### src/rtl/imdct_pkg.sv
// rtl/imdct_pkg.sv - shared defaults, FSM state and sample type for the IMDCT block reader
package imdct_pkg;

  localparam int SAMPLE_W  = 18;
  localparam int BLOCK_LEN = 18;

  typedef enum logic {
    IDLE   = 1'b0,
    STREAM = 1'b1
  } state_t;

  typedef logic [SAMPLE_W-1:0] sample_t;

endpackage

### src/rtl/imdct_block_reader_if.sv
// rtl/imdct_block_reader_if.sv - parallel block load and serial sample stream bundle
interface imdct_block_reader_if #(
  parameter int N     = imdct_pkg::SAMPLE_W,
  parameter int COUNT = imdct_pkg::BLOCK_LEN,
  localparam int IDXW = $clog2(COUNT)
);

  logic                 loadEnable;
  logic                 loadReady;
  logic [COUNT*N-1:0]   dataIn;
  logic [N-1:0]         dataOut;
  logic                 outValid;
  logic                 outReady;
  logic                 outLast;
  logic [IDXW-1:0]      outIndex;

  // master: block writer plus downstream consumer; slave: the block reader
  modport master (
    output loadEnable, dataIn, outReady,
    input  loadReady, dataOut, outValid, outLast, outIndex
  );

  modport slave (
    input  loadEnable, dataIn, outReady,
    output loadReady, dataOut, outValid, outLast, outIndex
  );

endinterface

### src/rtl/imdct_sample_bank.sv
// rtl/imdct_sample_bank.sv - COUNT x N register array with parallel load and indexed read
module imdct_sample_bank
  import imdct_pkg::*;
#(
  parameter int N     = SAMPLE_W,
  parameter int COUNT = BLOCK_LEN,
  localparam int IDXW = $clog2(COUNT)
) (
  input  logic               clk,
  input  logic               rst,
  input  logic               load,
  input  logic [COUNT*N-1:0] din,
  input  logic [IDXW-1:0]    rd_idx,
  output logic [N-1:0]       rd_data
);

  localparam logic [IDXW-1:0] LAST_IDX = IDXW'(COUNT - 1);

  logic [N-1:0] mem [COUNT];

  always_ff @(posedge clk or negedge rst) begin
    if (!rst) begin
      for (int k = 0; k < COUNT; k++) mem[k] <= '0;
    end else if (load) begin
      for (int k = 0; k < COUNT; k++) mem[k] <= din[k*N +: N];
    end
  end

  // guard keeps non-power-of-two depths from reading past the array
  always_comb begin
    rd_data = '0;
    if (rd_idx <= LAST_IDX) rd_data = mem[rd_idx];
  end

endmodule

### src/rtl/imdct_block_reader.sv
// rtl/imdct_block_reader.sv - captures a parallel sample block and streams it out one sample per cycle
module imdct_block_reader
  import imdct_pkg::*;
#(
  parameter int N     = SAMPLE_W,
  parameter int COUNT = BLOCK_LEN,
  localparam int IDXW = $clog2(COUNT)
) (
  input  logic                 clk,
  input  logic                 rst,
  imdct_block_reader_if.slave  bus
);

  localparam logic [IDXW-1:0] LAST_IDX = IDXW'(COUNT - 1);

  state_t          state, state_next;
  logic [IDXW-1:0] idx, idx_next;
  logic [N-1:0]    data, data_next;
  logic [N-1:0]    bank_data;
  logic [IDXW-1:0] rd_idx;
  logic            last;
  logic            xfer;
  logic            load;

  assign last          = (idx == LAST_IDX);
  assign bus.outValid  = (state == STREAM);
  assign bus.outLast   = bus.outValid && last;
  assign bus.outIndex  = idx;
  assign bus.dataOut   = data;
  assign xfer          = bus.outValid && bus.outReady;
  // last-beat acceptance lets the next block start with no bubble
  assign bus.loadReady = (state == IDLE) || (bus.outLast && bus.outReady);
  assign load          = bus.loadEnable && bus.loadReady;
  assign rd_idx        = last ? '0 : IDXW'(idx + 1'b1);

  imdct_sample_bank #(
    .N     (N),
    .COUNT (COUNT)
  ) u_bank (
    .clk     (clk),
    .rst     (rst),
    .load    (load),
    .din     (bus.dataIn),
    .rd_idx  (rd_idx),
    .rd_data (bank_data)
  );

  always_ff @(posedge clk or negedge rst) begin
    if (!rst) begin
      state <= IDLE;
      idx   <= '0;
      data  <= '0;
    end else begin
      state <= state_next;
      idx   <= idx_next;
      data  <= data_next;
    end
  end

  // sample 0 comes straight from dataIn since the bank is written on the same edge
  always_comb begin
    state_next = state;
    idx_next   = idx;
    data_next  = data;
    case (state)
      IDLE: begin
        if (load) begin
          state_next = STREAM;
          idx_next   = '0;
          data_next  = bus.dataIn[N-1:0];
        end
      end
      STREAM: begin
        if (load) begin
          idx_next  = '0;
          data_next = bus.dataIn[N-1:0];
        end else if (xfer) begin
          if (last) begin
            state_next = IDLE;
            idx_next   = '0;
            data_next  = '0;
          end else begin
            idx_next  = IDXW'(idx + 1'b1);
            data_next = bank_data;
          end
        end
      end
      default: begin
        state_next = IDLE;
        idx_next   = '0;
        data_next  = '0;
      end
    endcase
  end

endmodule

### src/flat_wrapper.sv
// flat-port wrapper written by rule: the top's interface ports become plain ports
module imdct_block_reader_flat import imdct_pkg::*;
#(
  parameter int N     = SAMPLE_W,
  parameter int COUNT = BLOCK_LEN,
  localparam int IDXW = $clog2(COUNT)
)
  (clk, rst, bus_loadEnable, bus_dataIn, bus_outReady, bus_loadReady, bus_dataOut, bus_outValid, bus_outLast, bus_outIndex);
  imdct_block_reader_if #(.N(N), .COUNT(COUNT)) bus_i ();
  input  logic clk;
  input  logic rst;
  input wire logic [$bits(bus_i.loadEnable)-1:0] bus_loadEnable;
  input wire logic [$bits(bus_i.dataIn)-1:0] bus_dataIn;
  input wire logic [$bits(bus_i.outReady)-1:0] bus_outReady;
  output wire logic [$bits(bus_i.loadReady)-1:0] bus_loadReady;
  output wire logic [$bits(bus_i.dataOut)-1:0] bus_dataOut;
  output wire logic [$bits(bus_i.outValid)-1:0] bus_outValid;
  output wire logic [$bits(bus_i.outLast)-1:0] bus_outLast;
  output wire logic [$bits(bus_i.outIndex)-1:0] bus_outIndex;
  assign bus_i.loadEnable = bus_loadEnable;
  assign bus_i.dataIn = bus_dataIn;
  assign bus_i.outReady = bus_outReady;
  assign bus_loadReady = bus_i.loadReady;
  assign bus_dataOut = bus_i.dataOut;
  assign bus_outValid = bus_i.outValid;
  assign bus_outLast = bus_i.outLast;
  assign bus_outIndex = bus_i.outIndex;
  imdct_block_reader #(.N(N), .COUNT(COUNT)) u_core (.clk(clk), .rst(rst), .bus(bus_i));
endmodule
### config.mk
export PLATFORM = ihp-sg13g2
export DESIGN_NAME = imdct_block_reader_flat
export DESIGN_NICKNAME = d
export VERILOG_FILES = /design/src/rtl/imdct_pkg.sv /design/src/rtl/imdct_block_reader_if.sv /design/src/rtl/imdct_sample_bank.sv /design/src/rtl/imdct_block_reader.sv /design/src/flat_wrapper.sv
export SDC_FILE = /design/constraint.sdc
export NUM_CORES = 1
export LEC_CHECK = 0
export ABC_CLOCK_PERIOD_IN_PS = 1900
export BUFFER_PORTS_ARGS = -buffer_cell sg13g2_buf_2
export CAP_MARGIN = 20
export CORE_UTILIZATION = 55
export CTS_BUF_LIST = sg13g2_buf_16
export CTS_CLUSTER_DIAMETER = 40
export CTS_CLUSTER_SIZE = 7
export DETAILED_ROUTE_END_ITERATION = 16
export GPL_TIMING_DRIVEN = 0
export PLACE_DENSITY = 0.9
export SYNTH_ARGS = -nofsm -noshare
export SYNTH_HDL_FRONTEND = slang
export SYNTH_SLANG_ARGS = --single-unit
### constraint.sdc
create_clock -name clk -period 1.9 [get_ports clk]
set_input_delay 0 -clock clk [delete_from_list [all_inputs] [get_ports clk]]
set_output_delay 0 -clock clk [all_outputs]
set_load 0.01 [all_outputs]
Yosys cells after proc, flatten, opt, wreduce, memory -nomap -nowiden
Index checks and enable logic that the tools add are counted.
- register bits: 348
- bits of input ports: 328
- output and inout port bits: 26
- word-level logic and storage cells: 54
- $add $sub $neg: 1
- $lt $le $gt $ge: 2
- equal/unequal tests: 3
- muxes and demuxes: 19
- bitwise operators: 2
- reduce and logical (&&, ||, !) cells: 6
- operators by type and width (operator ; count):
    $mux W18 ; 7
    $bmux W18 S5 ; 1
    $pmux W18 S2 ; 1
    $mux W5 ; 4
    $pmux W5 S2 ; 1
    $ge A6 B6 Y1 const B ; 1
    $not A5 Y6 ; 1
    $add A5 B1 Y5 const B ; 1
    $eq A5 B5 Y1 const B ; 1
    $le A5 B5 Y1 const B ; 1
    $logic_and A1 B1 Y1 ; 4
    $mux W1 ; 4
    $ne A3 B3 Y1 const B ; 1
    $ne A2 B1 Y1 const B ; 1
    $pmux W1 S2 ; 1
    $reduce_and A2 Y1 ; 1
    $logic_or A1 B1 Y1 ; 1
    $not A1 Y1 ; 1

Longest topological paths before layout
Gate-level depths: netlist of run 1.
- word-level depth: 11
- mapped depth: 12
- mapped depth without buffers: 6

Hierarchy
From an unflattened synthesis of run 1, not the netlist that was laid out.
- cells, all modules: 1027
- area, all modules: 29200.2 µm²
- modules (own cells, without submodules) (module ; instances ; cells each ; area each (µm²) ; seq. area each (µm²)):
    imdct_sample_bank ; 1 ; 899 ; 26986.7 ; 15872.4
    imdct_block_reader ; 1 ; 128 ; 2213.5 ; 1175.7

Least setup slack after synthesis of run 1
Ideal clock, no wire load.
- path type: reg-to-reg
- start: register u_core.idx[3] (netlist: u_core.bus.outIndex[3])
- end: register u_core.u_bank.mem[307] in the netlist's numbering
- library setup time: 0.118 ns
- data arrival time: 1.336 ns
- required time: 1.782 ns
- slack: 0.446 ns
- cell stages (with the launch flop): 13
- buffers on the path: 6
- period minus slack after synthesis: 1.454 ns
- path through: dfrbpq_1 -> buf_8 -> or2_1 -> buf_4 -> nor2_2 -> buf_8 -> inv_2 -> o21ai_1 -> nand2_2 -> buf_8 -> buf_16 -> buf_16 -> mux2_1
- cells in the longest elaborated chain, start to end: 5
- ends and longest elaborated chain (what ; line ; RTL):
    start, declared ; imdct_block_reader.sv:17 ; logic [IDXW-1:0] idx, idx_next;
    start signal, assigned ; imdct_block_reader.sv:55 ; idx <= idx_next;
    $eq A5 B5 Y1 ; imdct_block_reader.sv:25 ; assign last = (idx == LAST_IDX);
    $logic_and A1 B1 Y1 ; imdct_block_reader.sv:27 ; assign bus.outLast = bus.outValid && last;
    $logic_and A1 B1 Y1 ; imdct_block_reader.sv:32 ; assign bus.loadReady = (state == IDLE) || (bus.outLast && bus.outReady);
    $logic_or A1 B1 Y1 ; imdct_block_reader.sv:32 ;
    named net bus_loadReady ; flat_wrapper.sv:15 ; output wire logic [$bits(bus_i.loadReady)-1:0] bus_loadReady;
    $logic_and A1 B1 Y1 ; imdct_block_reader.sv:33 ; assign load = bus.loadEnable && bus.loadReady;
    end, declared ; imdct_sample_bank.sv:19 ; logic [N-1:0] mem [COUNT];
The timed path passes the listed nets, and every way through them passes these cells.
A chain may end at the register's enable or synchronous reset.

Worst setup path after layout of run 1
- start: register u_core.idx[0] (netlist: u_core.bus.outIndex[0])
- end: register u_core.data[8] (netlist: u_core.bus.dataOut[8])
- cells in the longest elaborated chain, start to end: 11
- elaborated cells on any way between the ends: 20
- those cells by class: add/sub: 1; order compare: 1; eq/ne: 3; mux: 9; bitwise: 1; reduce/logical: 5
- ends and longest elaborated chain (what ; line ; RTL):
    $add A5 B1 Y5 or $eq A5 B5 Y1 (tied branches) ; imdct_block_reader.sv:34, imdct_block_reader.sv:25 ;
    $mux W5 ; imdct_block_reader.sv:34 ; assign rd_idx = last ? '0 : IDXW'(idx + 1'b1);
    $not A5 Y6 (not written as such) ; imdct_sample_bank.sv:32 ; if (rd_idx <= LAST_IDX) rd_data = mem[rd_idx];
    $bmux W18 S5 ; imdct_sample_bank.sv:32 ;
    $mux W18 (not written as such) (2 in a row) ; imdct_sample_bank.sv:32 ;
    $mux W18 ; imdct_sample_bank.sv:32 ;
    $mux W18 ; imdct_block_reader.sv:78 ; if (last) begin
    $mux W18 ; imdct_block_reader.sv:77 ; end else if (xfer) begin
    $mux W18 ; imdct_block_reader.sv:74 ; if (load) begin
    $pmux W18 S2 ; imdct_block_reader.sv:65 ; case (state)
    end signal, assigned ; imdct_block_reader.sv:56 ; data <= data_next;
    end, declared ; imdct_block_reader.sv:18 ; logic [N-1:0] data, data_next;
Several ways; a longest one is shown, not always the timed one. The select of a mux whose other input is x is not followed.

==> metrics, run 1 <==
outcome finished, violations left; failing checks fanout limit, setup timing; Net Count, Synth 1931; hold crit path type input port to flop; wirelength, routed 141100 um; core area 0.05934 mm2; switching share of power 29.19%; final hold slack 0.2301 ns; Max Fclk 0.4773 GHz; largest net degree at the start of global routing 17; CTS clk-pin slew, worst paths 0.03 ns; critical path endpoint category flop; hold path depth 3; Max Used Layer Metal5; fin crit period 2.095 ns; via density per instance 8.183; Crit-path slowest cell a221oi_1; CP Cell Sequence buf_8, buf_4, nand3_1, nor2_1, a21oi_1, buf_2, buf_2, buf_2, a21oi_1, nor3_2, a221oi_1; CTS Buf Count 86; Die ar. 0.07880 mm2; Multi-input gate area 0.01333 mm2; sequential share of power 36.5%; Well Taps 0; Sink Count 348; Buffers on Ports 351; H-tree Lvls 4; clock buffer depth 3; post-route ant nets 0; DR iter-0 viols 3575; Die Ht 280.7 um; Critical Path Fanout Max 8; Syn Inst Count 1603; P_int 22880 uW; PwrDens 653.4 mW/mm2; DRC Markers 0; max cap viols 0; synthesis warning total 1; Worst setup SP type flop; Psw 9430 uW; Initial Util 55.96%; first-pass GRT wire length 181800 um; post-layout worst setup margin -0.1952 ns; vias in the first global route 19410; Seq/Total Area, Yosys 51.35%; Slew Viols, Final 0; Worst Path Arrival 2.23 ns; Placement Setup Slack -0.9501 ns; WL/cell 53.89 um; Synth Flop Type dfrbpq_1; Hold Fails Final Rpt 0; VDD IR max 10.01 mV; Req. time, crit path 2.04 ns; share of cells above drive strength 1 28.60%; TritonRoute pass-1 iters 8; Clock power frac 35.3%; # diodes 0; via count 21430; initial antenna violation count 0; wl on Metal2 57620 um; Root Buffer buf_16; Slew Limit Headroom 82.91%; Tot GR Track Use 21.42%; critical path's most frequent cell buf_2; row count 64; Area growth syn-to-layout 48.90%; # fillers 1525; FF+latch count, synth 348; Synth cell types 33; Reg2Reg Depth 11; Ports 354; mapped cell area 0.03321 mm2; Layout Skew 0.01755 ns; DP HPWL 79060 um; routed length on Metal3 52360 um; worst setup path class flop to flop; total grt overflow 0; Combinational Power Share 28.2%; Clock Latency Late Sink 0.34 ns; static leakage 1.289 uW; max-fanout violation count 1; routed wl Metal4 29420 um; mean post-synth cell area 20.72 um2; crit-path max cell delay 0.25 ns; final period utilization 110.3%; Final Wtd Congestion 0.5891; Die W 280.7 um; Tightest Pin Transition 0.4284 ns; count of final setup violators 20; Final nets 2894; CTS tree built; FF+latch area 0.01706 mm2
synth_stat cells (15+ instances only):
cell type	count	area share, %
nor2_1	19	0.42
nand2_1	59	1.3
buf_1	38	0.83
a21o_1	25	0.96
a21oi_1	91	2.5
a22oi_1	110	3.6
buf_2	45	1.2
buf_16	34	4.6
buf_4	15	0.66
nor4_1	16	0.52
nand2b_1	30	0.82
mux2_1	383	21
a221oi_1	27	1.2
inv_1	117	1.9
o21ai_1	152	4.2
or2_1	21	0.57
and2_1	22	0.60
dfrbpq_1	348	51
power groups by stage:
| stage | Sequential, uW | Clock, uW | Combinational (uW) |
|---|---|---|---|
| detailed placement | 11700 | 0 | 6380 |
| finish | 11800 | 11400 | 9110 |
| CTS | 11600 | 11000 | 7560 |
| global placement | 11800 | 0 | 5770 |
| floorplan | 11500 | 0 | 3780 |
| global route | 11800 | 11600 | 9240 |
layout make-up:
class	instances	share of cell area (%)
Multi-Input combinational cell	1000	26.96
Sequential cell	348	34.49
Buffer	128	5.376
Clock buffer	102	9.357
Clock inverter	39	0.6568
Timing Repair Buffer	884	21.84
Inverter	118	1.317
through the flow:
stage / setup TNS [ns] / instances / util (%) / instance area (um2) / power, uW
2_1_floorplan: 0 / 1603 / - / 33210 / 15310
3_3_place_gp: -786.63 / 1954 / 61.33 / 36390 / 17530
3_5_place_dp: -48.15 / 2124 / 63.41 / 37630 / 18040
4_1_cts: 0 / 2593 / 81.99 / 48650 / 30220
5_1_grt: -1.808 / 2619 / 83.33 / 49450 / 32630
6_report: -1.231 / 2619 / 83.33 / 49450 / 32310
per-layer routing:
metal   vias to the layer above  GRT usage (%)
Metal1                     8000              -
Metal2                    10230          51.75
Metal3                     2923          28.86
Metal4                      278          7.940
Metal5                        -         0.2476
what timing repair did:
action,CTS,global route
pin swaps,13,32
setup endpoints to repair,280,275
resized for setup,157,121
setup buffers,2,35
hold buffers,326,0
endpoints found under the hold margin,344,0
critical path, delay by kind of cell, from the launching register on:
family | cells | cell delay (ns)
buffers and inverters | 5 | 0.75
AOI/OAI and AO/OA | 3 | 0.51
and+or+nand+nor | 3 | 0.39
DFF | 1 | 0.24
worst paths after layout:
check,start,to,slack (ns)
worst min register to register,u_core.u_bank.mem[7],u_core.u_bank.mem[7],0.32
worst max register to register,u_core.bus.outIndex[0],u_core.bus.dataOut[8],-0.20
worst max-delay path,u_core.bus.outIndex[0],u_core.bus.dataOut[8],-0.20
min in group asynchronous,rst,u_core.u_bank.mem[309],0.35
worst min-delay path,bus_dataIn[192],u_core.u_bank.mem[138],0.23
max in group asynchronous,rst,u_core.u_bank.mem[319],0.67
cell usage in the layout (no fill, tap or decap), drive strengths merged, types with 2 or more instances in the layout:
master / n
nand3: 8
and4: 2
a22oi: 110
xnor2: 3
nand2: 60
nor2b: 8
dlygate4sd3: 326
and2: 22
nor3: 10
a21oi: 91
o21ai: 152
or4: 4
buf: 788
nor2: 20
dfrbpq: 348
nand3b: 3
a221oi: 27
or2: 21
nand2b: 30
mux2: 383
inv: 157
nor4: 16
a21o: 25
or3: 2
flip-flops by register name, summed over array words and instances, names as in the netlist:
name and cells:
u_core.bus.dataOut 18, u_core.bus.outIndex 5, u_core.u_bank.mem 324, u_core.bus.outValid 1
cell families after synthesis:
family	count (synthesis)	share of synthesized area (%)
compound gates	405	12.37
xor+xnor	4	0.1749
buf+inv	255	9.656
flops	348	51.35
mux	383	20.93
simple gates	208	5.525
Power figures use the tool's default switching activity.
==> run 2: changes to the inputs <==
--- a/config.mk
+++ b/config.mk
@@ -5,6 +5,7 @@
 export SDC_FILE = /design/constraint.sdc
 export NUM_CORES = 1
 export LEC_CHECK = 0
+export ABC_AREA = 1
 export ABC_CLOCK_PERIOD_IN_PS = 1900
 export BUFFER_PORTS_ARGS = -buffer_cell sg13g2_buf_2
 export CAP_MARGIN = 20
@@ -14,7 +15,7 @@
 export CTS_CLUSTER_SIZE = 7
 export DETAILED_ROUTE_END_ITERATION = 16
 export GPL_TIMING_DRIVEN = 0
-export PLACE_DENSITY = 0.9
+export PLACE_DENSITY = 0.91
 export SYNTH_ARGS = -nofsm -noshare
 export SYNTH_HDL_FRONTEND = slang
 export SYNTH_SLANG_ARGS = --single-unit
==> metrics, run 2 <==
Net Count, Synth 2253 (was 1931); Biggest register u_core.u_bank.mem (unchanged); Synth Flop Type dfrbpq_1 (unchanged); DP HPWL 83290 um (was 79060 um); Clock Latency Late Sink 0.32 ns (was 0.34 ns); via count 23990 (was 21430); Crit-path slowest cell dfrbpq_2 (was a221oi_1); share of cells above drive strength 1 29.33% (was 28.60%); top-area cell type share of the netlist area 53.60% (was 51.35%); largest net degree at the start of global routing 17 (unchanged); via density per instance 8.125 (was 8.183); Die ar. 0.07589 mm2 (was 0.07880 mm2); Critical Path Fanout Max 8 (unchanged); Req. time, crit path 2.08 ns (was 2.04 ns); core area 0.05715 mm2 (was 0.05934 mm2); final core occ 83.84% (was 83.33%); Ports 354 (unchanged); Synth cell types 25 (was 33); outcome finished, violations left (unchanged); commonest cells after routing, fill and taps aside buf_2, dfrbpq_1, dlygate4sd3_1 (was buf_2, mux2_1, dfrbpq_1); DRC Markers 0 (unchanged); Syn Inst Count 1925 (was 1603); initial antenna violation count 0 (unchanged); WL/cell 53.12 um (was 53.89 um); Final Wtd Congestion 0.5722 (was 0.5891); static leakage 1.243 uW (was 1.289 uW); count leader, synth a21oi_1 (was mux2_1); FF+latch count, synth 348 (unchanged); Seq/Total Area, Yosys 53.60% (was 51.35%); Die Ht 275.5 um (was 280.7 um); post-route ant nets 0 (unchanged); final period utilization 120.3% (was 110.3%); total grt overflow 0 (unchanged); max cap viols 0 (unchanged); Sink Count 348 (unchanged); worst setup path class flop to flop (unchanged); Worst Path Arrival 2.47 ns (was 2.23 ns); H-tree Lvls 4 (unchanged); Buffers on Ports 352 (was 351); Tightest Pin Transition 0.4118 ns (was 0.4284 ns); top cells by count, synth a21oi_1, dfrbpq_1, nor2_1 (was mux2_1, dfrbpq_1, o21ai_1); critical path endpoint category flop (unchanged); post-layout worst setup margin -0.3860 ns (was -0.1952 ns); synthesis warning total 1 (unchanged); RSZ-0062 raised after global routing true; failing checks fanout limit, setup timing (unchanged); commonest non-fill, non-tap cell in the layout buf_2 (unchanged); top post-synthesis cells by area dfrbpq_1, a21oi_1, mux2_1 (was dfrbpq_1, mux2_1, buf_16); Slew Limit Headroom 83.58% (was 82.91%); mapped cell area 0.03181 mm2 (was 0.03321 mm2); PwrDens 855.5 mW/mm2 (was 653.4 mW/mm2); Slew Viols, Final 0 (unchanged); row count 63 (was 64); Worst setup SP type flop (unchanged); Initial Util 55.65% (was 55.96%); Final nets 3249 (was 2894); max-fanout violation count 1 (unchanged); wirelength, routed 156900 um (was 141100 um); # diodes 0 (unchanged); fin crit period 2.286 ns (was 2.095 ns); cell accounting for the most synthesized area dfrbpq_1 (unchanged); R2R setup slack -0.39 ns (was -0.20 ns); TritonRoute pass-1 iters 7 (was 8); CTS Buf Count 78 (was 86); Well Taps 0 (unchanged); Layout Skew 0.01360 ns (was 0.01755 ns); max reg flops 324 (unchanged); vias in the first global route 21430 (was 19410); CTS tree built (unchanged); Hold Fails Final Rpt 0 (unchanged); Tot GR Track Use 23.28% (was 21.42%); Die W 275.5 um (was 280.7 um); clock buffer depth 3 (unchanged); Root Buffer buf_16 (unchanged); VDD IR max 11.45 mV (was 10.01 mV); hold crit path type input port to flop (unchanged); CP Cell Sequence buf_8, nand3_1, buf_1, nor2_2, buf_2, nand2_1, nand3_1, buf_1, buf_4, buf_4, buf_2, buf_4, nand2_1, nand2_2, nand2_1, a21oi_1 (was buf_8, buf_4, nand3_1, nor2_1, a21oi_1, buf_2, buf_2, buf_2, a21oi_1, nor3_2, a221oi_1); mean post-synth cell area 16.52 um2 (was 20.72 um2); Max Fclk 0.4374 GHz (was 0.4773 GHz); crit-path max cell delay 0.20 ns (was 0.25 ns); count of final setup violators 303 (was 20); CTS clk-pin slew, worst paths 0.03 ns (about the same); DR iter-0 viols 4256 (was 3575); first-pass GRT wire length 192900 um (was 181800 um); Tot Pwr 40990 uW (was 32310 uW); Area growth syn-to-layout 50.65% (was 48.90%)
-- run 2: cell count changes after synthesis, moves of 27 or more --
cell,before,now
nand2_1,59,173
inv_1,117,215
buf_8,5,38
nor2_1,19,262
a221oi_1,27,0
a22oi_1,110,1
buf_16,34,2
mux2_1,383,120
o21ai_1,152,95
nand3_1,8,138
a21oi_1,91,385
buf_4,15,52
-- run 2: cell families after synthesis --
family	Yosys count	synth area share [%]
muxes	120	6.845
AOI/OAI and AO/OA	481	13.72
buffers and inverters	363	10.60
DFF	348	53.60
and+or+nand+nor	612	15.18
xor gates and xnor gates	1	0.04564
-- run 2: worst max-delay path, delay by kind of cell, from the launching register on --
| kind | cells | cell delay, ns |
|---|---|---|
| compound gates | 1 | 0.11 |
| buf+inv | 8 | 1.04 |
| flops | 1 | 0.20 |
| simple gates | 7 | 0.80 |
-- run 2: power breakdown --
group | switching (uW) | internal (uW)
logic | 9750 | 5770
clock network | 3210 | 6440
registers | 1470 | 14400
total | 14400 | 26600
-- run 2: final cells by class --
class / instances / area (um2)
buffer: 141 / 2266
clock buffer: 83 / 3765
clock inverter: 29 / 235.9
fill: 1341 / 9237
inverter: 220 / 1227
multi-input combinational: 1214 / 12160
sequential: 348 / 17050
timing repair buffer: 918 / 11210
-- run 2: per-stage QoR --
stage	setup slack [ns]	instance area (um2)	hold slack [ns]	cells	TNS, ns
floorplan	0.5186	31810	0.09675	1925	0
global placement	-2.379	35000	0.1771	2277	-799.64
detailed placement	-0.9667	36420	0.1781	2472	-62.13
CTS	-0.1156	46510	0.2022	2921	-0.5316
global route	-0.3956	47920	0.2080	2953	-26.91
finish	-0.3860	47920	0.2324	2953	-32.59
-- run 2: path summary, 6_finish.rpt --
check	startpoint	end	depth (start not counted)
worst max-delay path	u_core.bus.outIndex[1]	u_core.bus.dataOut[13]	16
max in group asynchronous	rst	u_core.u_bank.mem[128]	6
worst max register to register	u_core.bus.outIndex[1]	u_core.bus.dataOut[13]	16
min in group asynchronous	rst	u_core.u_bank.mem[89]	3
worst min register to register	u_core.u_bank.mem[58]	u_core.u_bank.mem[58]	2
worst min-delay path	bus_dataIn[258]	u_core.u_bank.mem[60]	4
-- run 2: routing by layer --
metal   routed length [um]  global-route usage, %
Metal4               38630                  12.24
Metal2               56330                  51.41
Metal5                5968                  1.292
Metal3               55930                  31.47
-- run 2: repair_timing --
action | CTS | global route
pin swaps | 50 | 92
setup endpoints to repair | 327 | 306
hold buffers | 326 | 0
resized for setup | 166 | 212
setup buffers | 14 | 35
endpoints found under the hold margin | 346 | 0
==> run 3: changes to the inputs <==
--- a/config.mk
+++ b/config.mk
@@ -14,8 +14,8 @@
 export CTS_CLUSTER_DIAMETER = 40
 export CTS_CLUSTER_SIZE = 7
 export DETAILED_ROUTE_END_ITERATION = 16
-export GPL_TIMING_DRIVEN = 0
-export PLACE_DENSITY = 0.91
+export PLACE_DENSITY = 0.9
 export SYNTH_ARGS = -nofsm -noshare
 export SYNTH_HDL_FRONTEND = slang
+export SYNTH_HIERARCHICAL = 1
 export SYNTH_SLANG_ARGS = --single-unit
==> metrics, run 3 <==
Final Cell Area 0.04640 mm2 (was 0.04792 mm2); critical path's most frequent cell nand2_1; CTS clk-pin slew, worst paths 0.02 ns (was 0.03 ns); Well Taps 0 (unchanged); clock buffer depth 3 (unchanged); DP HPWL 69660 um (was 83290 um); final period utilization 107.7% (was 120.3%); placed cell area 0.03667 mm2 (was 0.03642 mm2); routed wl Metal4 21480 um (was 38630 um); via count 21780 (was 23990); synthesis warning total 5 (was 1); failing checks fanout limit, setup timing (unchanged); hold crit path type input port to async pin (was input port to flop); post-layout worst setup margin -0.1465 ns (was -0.3860 ns); wirelength, routed 118000 um (was 156900 um); commonest non-fill, non-tap cell in the layout nand2_1 (was buf_2); Layout Skew 0.01056 ns (was 0.01360 ns); Final nets 3514 (was 3249); DR iter-0 viols 2758 (was 4256); Tightest Pin Transition 0.4343 ns (was 0.4118 ns); Tot GR Track Use 19.09% (was 23.28%); Net Count, Synth 2582 (was 2253); # fillers 1987 (was 1341); Slew Viols, Final 0 (unchanged); count leader, synth nand2_1 (was a21oi_1); RSZ-0062 raised after global routing true (unchanged); mapped cell area 0.03314 mm2 (was 0.03181 mm2); Placement Setup Slack 0.05023 ns (was -0.9667 ns); Synth cell types 24 (was 25); count of final setup violators 13 (was 303); Die ar. 0.07866 mm2 (was 0.07589 mm2); max cap viols 0 (unchanged); Worst setup SP type flop (unchanged); worst setup path class flop to flop (unchanged); H-tree Lvls 4 (unchanged); largest net degree at the start of global routing 17 (unchanged); critical path endpoint category flop (unchanged); PwrDens 809.2 mW/mm2 (was 855.5 mW/mm2); Root Buffer buf_16 (unchanged); commonest cells after routing, fill and taps aside nand2_1, buf_2, dfrbpq_1 (was buf_2, dfrbpq_1, dlygate4sd3_1); Crit-path slowest cell dfrbpq_1 (was dfrbpq_2); crit path buf inv count 4 (was 8); post-route ant nets 0 (unchanged); VDD IR max 16.49 mV (was 11.45 mV); routed length on Metal3 42660 um (was 55930 um); Worst Path Arrival 2.23 ns (was 2.47 ns); total grt overflow 0 (unchanged); CTS Buf Count 81 (was 78); wl on Metal2 53500 um (was 56330 um); top cells by count, synth nand2_1, dfrbpq_1, inv_1 (was a21oi_1, dfrbpq_1, nor2_1); TritonRoute pass-1 iters 5 (was 7); Syn Inst Count 2254 (was 1925); Placed Cells 2767 (was 2472); Req. time, crit path 2.08 ns (about the same); core area 0.05922 mm2 (was 0.05715 mm2); Seq/Total Area, Yosys 51.45% (was 53.60%); DRC Markers 0 (unchanged); initial antenna violation count 0 (unchanged); Ports 354 (unchanged); static leakage 1.320 uW (was 1.243 uW); first-pass GRT wire length 166300 um (was 192900 um); Buffers on Ports 353 (was 352); CTS tree built (unchanged); share of cells above drive strength 1 20.71% (was 29.33%); Max Fclk 0.4886 GHz (was 0.4374 GHz); mean post-synth cell area 14.70 um2 (was 16.52 um2); vias in the first global route 20140 (was 21430); Area growth syn-to-layout 40.02% (was 50.65%); Critical Path Fanout Max 8 (unchanged); Die W 280.5 um (was 275.5 um); CP Cell Sequence inv_1, nor2_2, nand2_1, o21ai_1, a21oi_2, inv_2, nor3_2, buf_2, buf_4, nand2_1, nand2_1, nand2_1, nand2_1, nand3_1, nand2_2 (was buf_8, nand3_1, buf_1, nor2_2, buf_2, nand2_1, nand3_1, buf_1, buf_4, buf_4, buf_2, buf_4, nand2_1, nand2_2, nand2_1, a21oi_1); Layout Cells excl Fill 3221 (was 2953); cell family with most CP delay simple AND/OR/NAND/NOR gates (was buffers and inverters); R2R setup slack -0.15 ns (was -0.39 ns); Initial Util 55.96% (was 55.65%); Final Wtd Congestion 0.5810 (was 0.5722); WL/cell 36.64 um (was 53.12 um); final hold slack 0.1470 ns (was 0.2324 ns); outcome finished, violations left (unchanged); max-fanout violation count 1 (unchanged); Slew Limit Headroom 82.68% (was 83.58%); FF-to-FF Start u_core/bus.outIndex[2] (was u_core.bus.outIndex[1]); Sink Count 348 (unchanged); row count 64 (was 63); Die Ht 280.5 um (was 275.5 um); # diodes 0 (unchanged); Biggest register u_core/u_bank/mem (was u_core.u_bank.mem); crit-path max cell delay 0.22 ns (was 0.20 ns); FF+latch count, synth 348 (unchanged); fin crit period 2.046 ns (was 2.286 ns); Synth Flop Type dfrbpq_1 (unchanged); Hold Fails Final Rpt 0 (unchanged); Setup TNS -0.5689 ns (was -32.59 ns); max reg flops 324 (unchanged); cell accounting for the most synthesized area dfrbpq_1 (unchanged); top-area cell type share of the netlist area 51.45% (was 53.60%); via density per instance 6.761 (was 8.125); r2r endpoint u_core/bus.dataOut[8] (was u_core.bus.dataOut[13]); top post-synthesis cells by area dfrbpq_1, nand2_1, o21ai_1 (was dfrbpq_1, a21oi_1, mux2_1); Reg2Reg Depth 15 (was 16); Clock Latency Late Sink 0.31 ns (was 0.32 ns)
run 3: cell count changes in the layout (fill, tap and decap cells not counted), moves of 43 or more:
| cell | before | now |
|---|---|---|
| nand2_1 | 103 | 701 |
| a21oi_1 | 321 | 24 |
| o21ai_1 | 95 | 328 |
| nor2_1 | 216 | 12 |
| inv_1 | 226 | 343 |
| mux2_1 | 120 | 19 |
| nand3_1 | 138 | 224 |
| buf_4 | 81 | 18 |
| buf_1 | 170 | 229 |
| a21oi_2 | 64 | 14 |
| buf_8 | 57 | 14 |
run 3: repair_timing:
action,4_1_cts,5_1_grt
setup endpoints to repair,5,209
endpoints found under the hold margin,343,0
hold buffers,326,0
resized for setup,3,72
pin swaps,1,27
setup buffers,1,9
run 3: per-layer routing:
layer / global-route usage (%) / vias to the layer above / share of wire [%]
Metal2: 49.04 / 10140 / 45
Metal5: 0.02215 / - / 0.31
Metal3: 24.18 / 2345 / 36
Metal1: - / 9232 / -
Metal4: 6.299 / 61 / 18
run 3: area by class of cell:
type	count	area, um2	share of cell area, %
clock inverters	35	284.9	0.6139
flip-flops and latches	348	17050	36.75
repair buffers	992	11290	24.33
inverters	339	1927	4.153
clock buffers	83	3765	8.114
multi-input cells	1424	12080	26.04
run 3: worst max path at each step:
stage | from | endpoint | slack [ns] | cells after the start
global placement | u_core/bus.outIndex[0] | u_core/bus.dataOut[0] | 0.13 | 16
detailed placement | u_core/bus.outIndex[1] | u_core/bus.dataOut[6] | 0.05 | 14
finish | u_core/bus.outIndex[2] | u_core/bus.dataOut[8] | -0.15 | 15
floorplan | u_core/bus.outIndex[0] | u_core/bus.dataOut[12] | 0.36 | 18
CTS | u_core/bus.outIndex[1] | u_core/bus.dataOut[2] | 0.005 | 14
global route | u_core/bus.outIndex[2] | u_core/bus.dataOut[8] | -0.14 | 15
run 3: through the flow:
stage | power, uW | utilization, %
4_1_cts | 35680 | 77.77
2_1_floorplan | 22970 | -
3_3_place_gp | 25200 | 61.92
6_report | 37550 | 78.35
3_5_place_dp | 25660 | 61.92
5_1_grt | 38710 | 78.35
run 3: power by group:
group	total [uW]	switching (uW)	internal (uW)
sequential	15600	948	14700
clock	9540	3090	6450
combinational	12400	7930	4430
run 3: kinds of logic after synthesis:
group,after synthesis,share of synthesized area [%]
xor gates and xnor gates,2,0.08760
buffers and inverters,482,12.32
muxes,19,1.040
DFF,348,51.45
and+or+nand+nor,1037,24.91
AOI/OAI and AO/OA,366,10.20
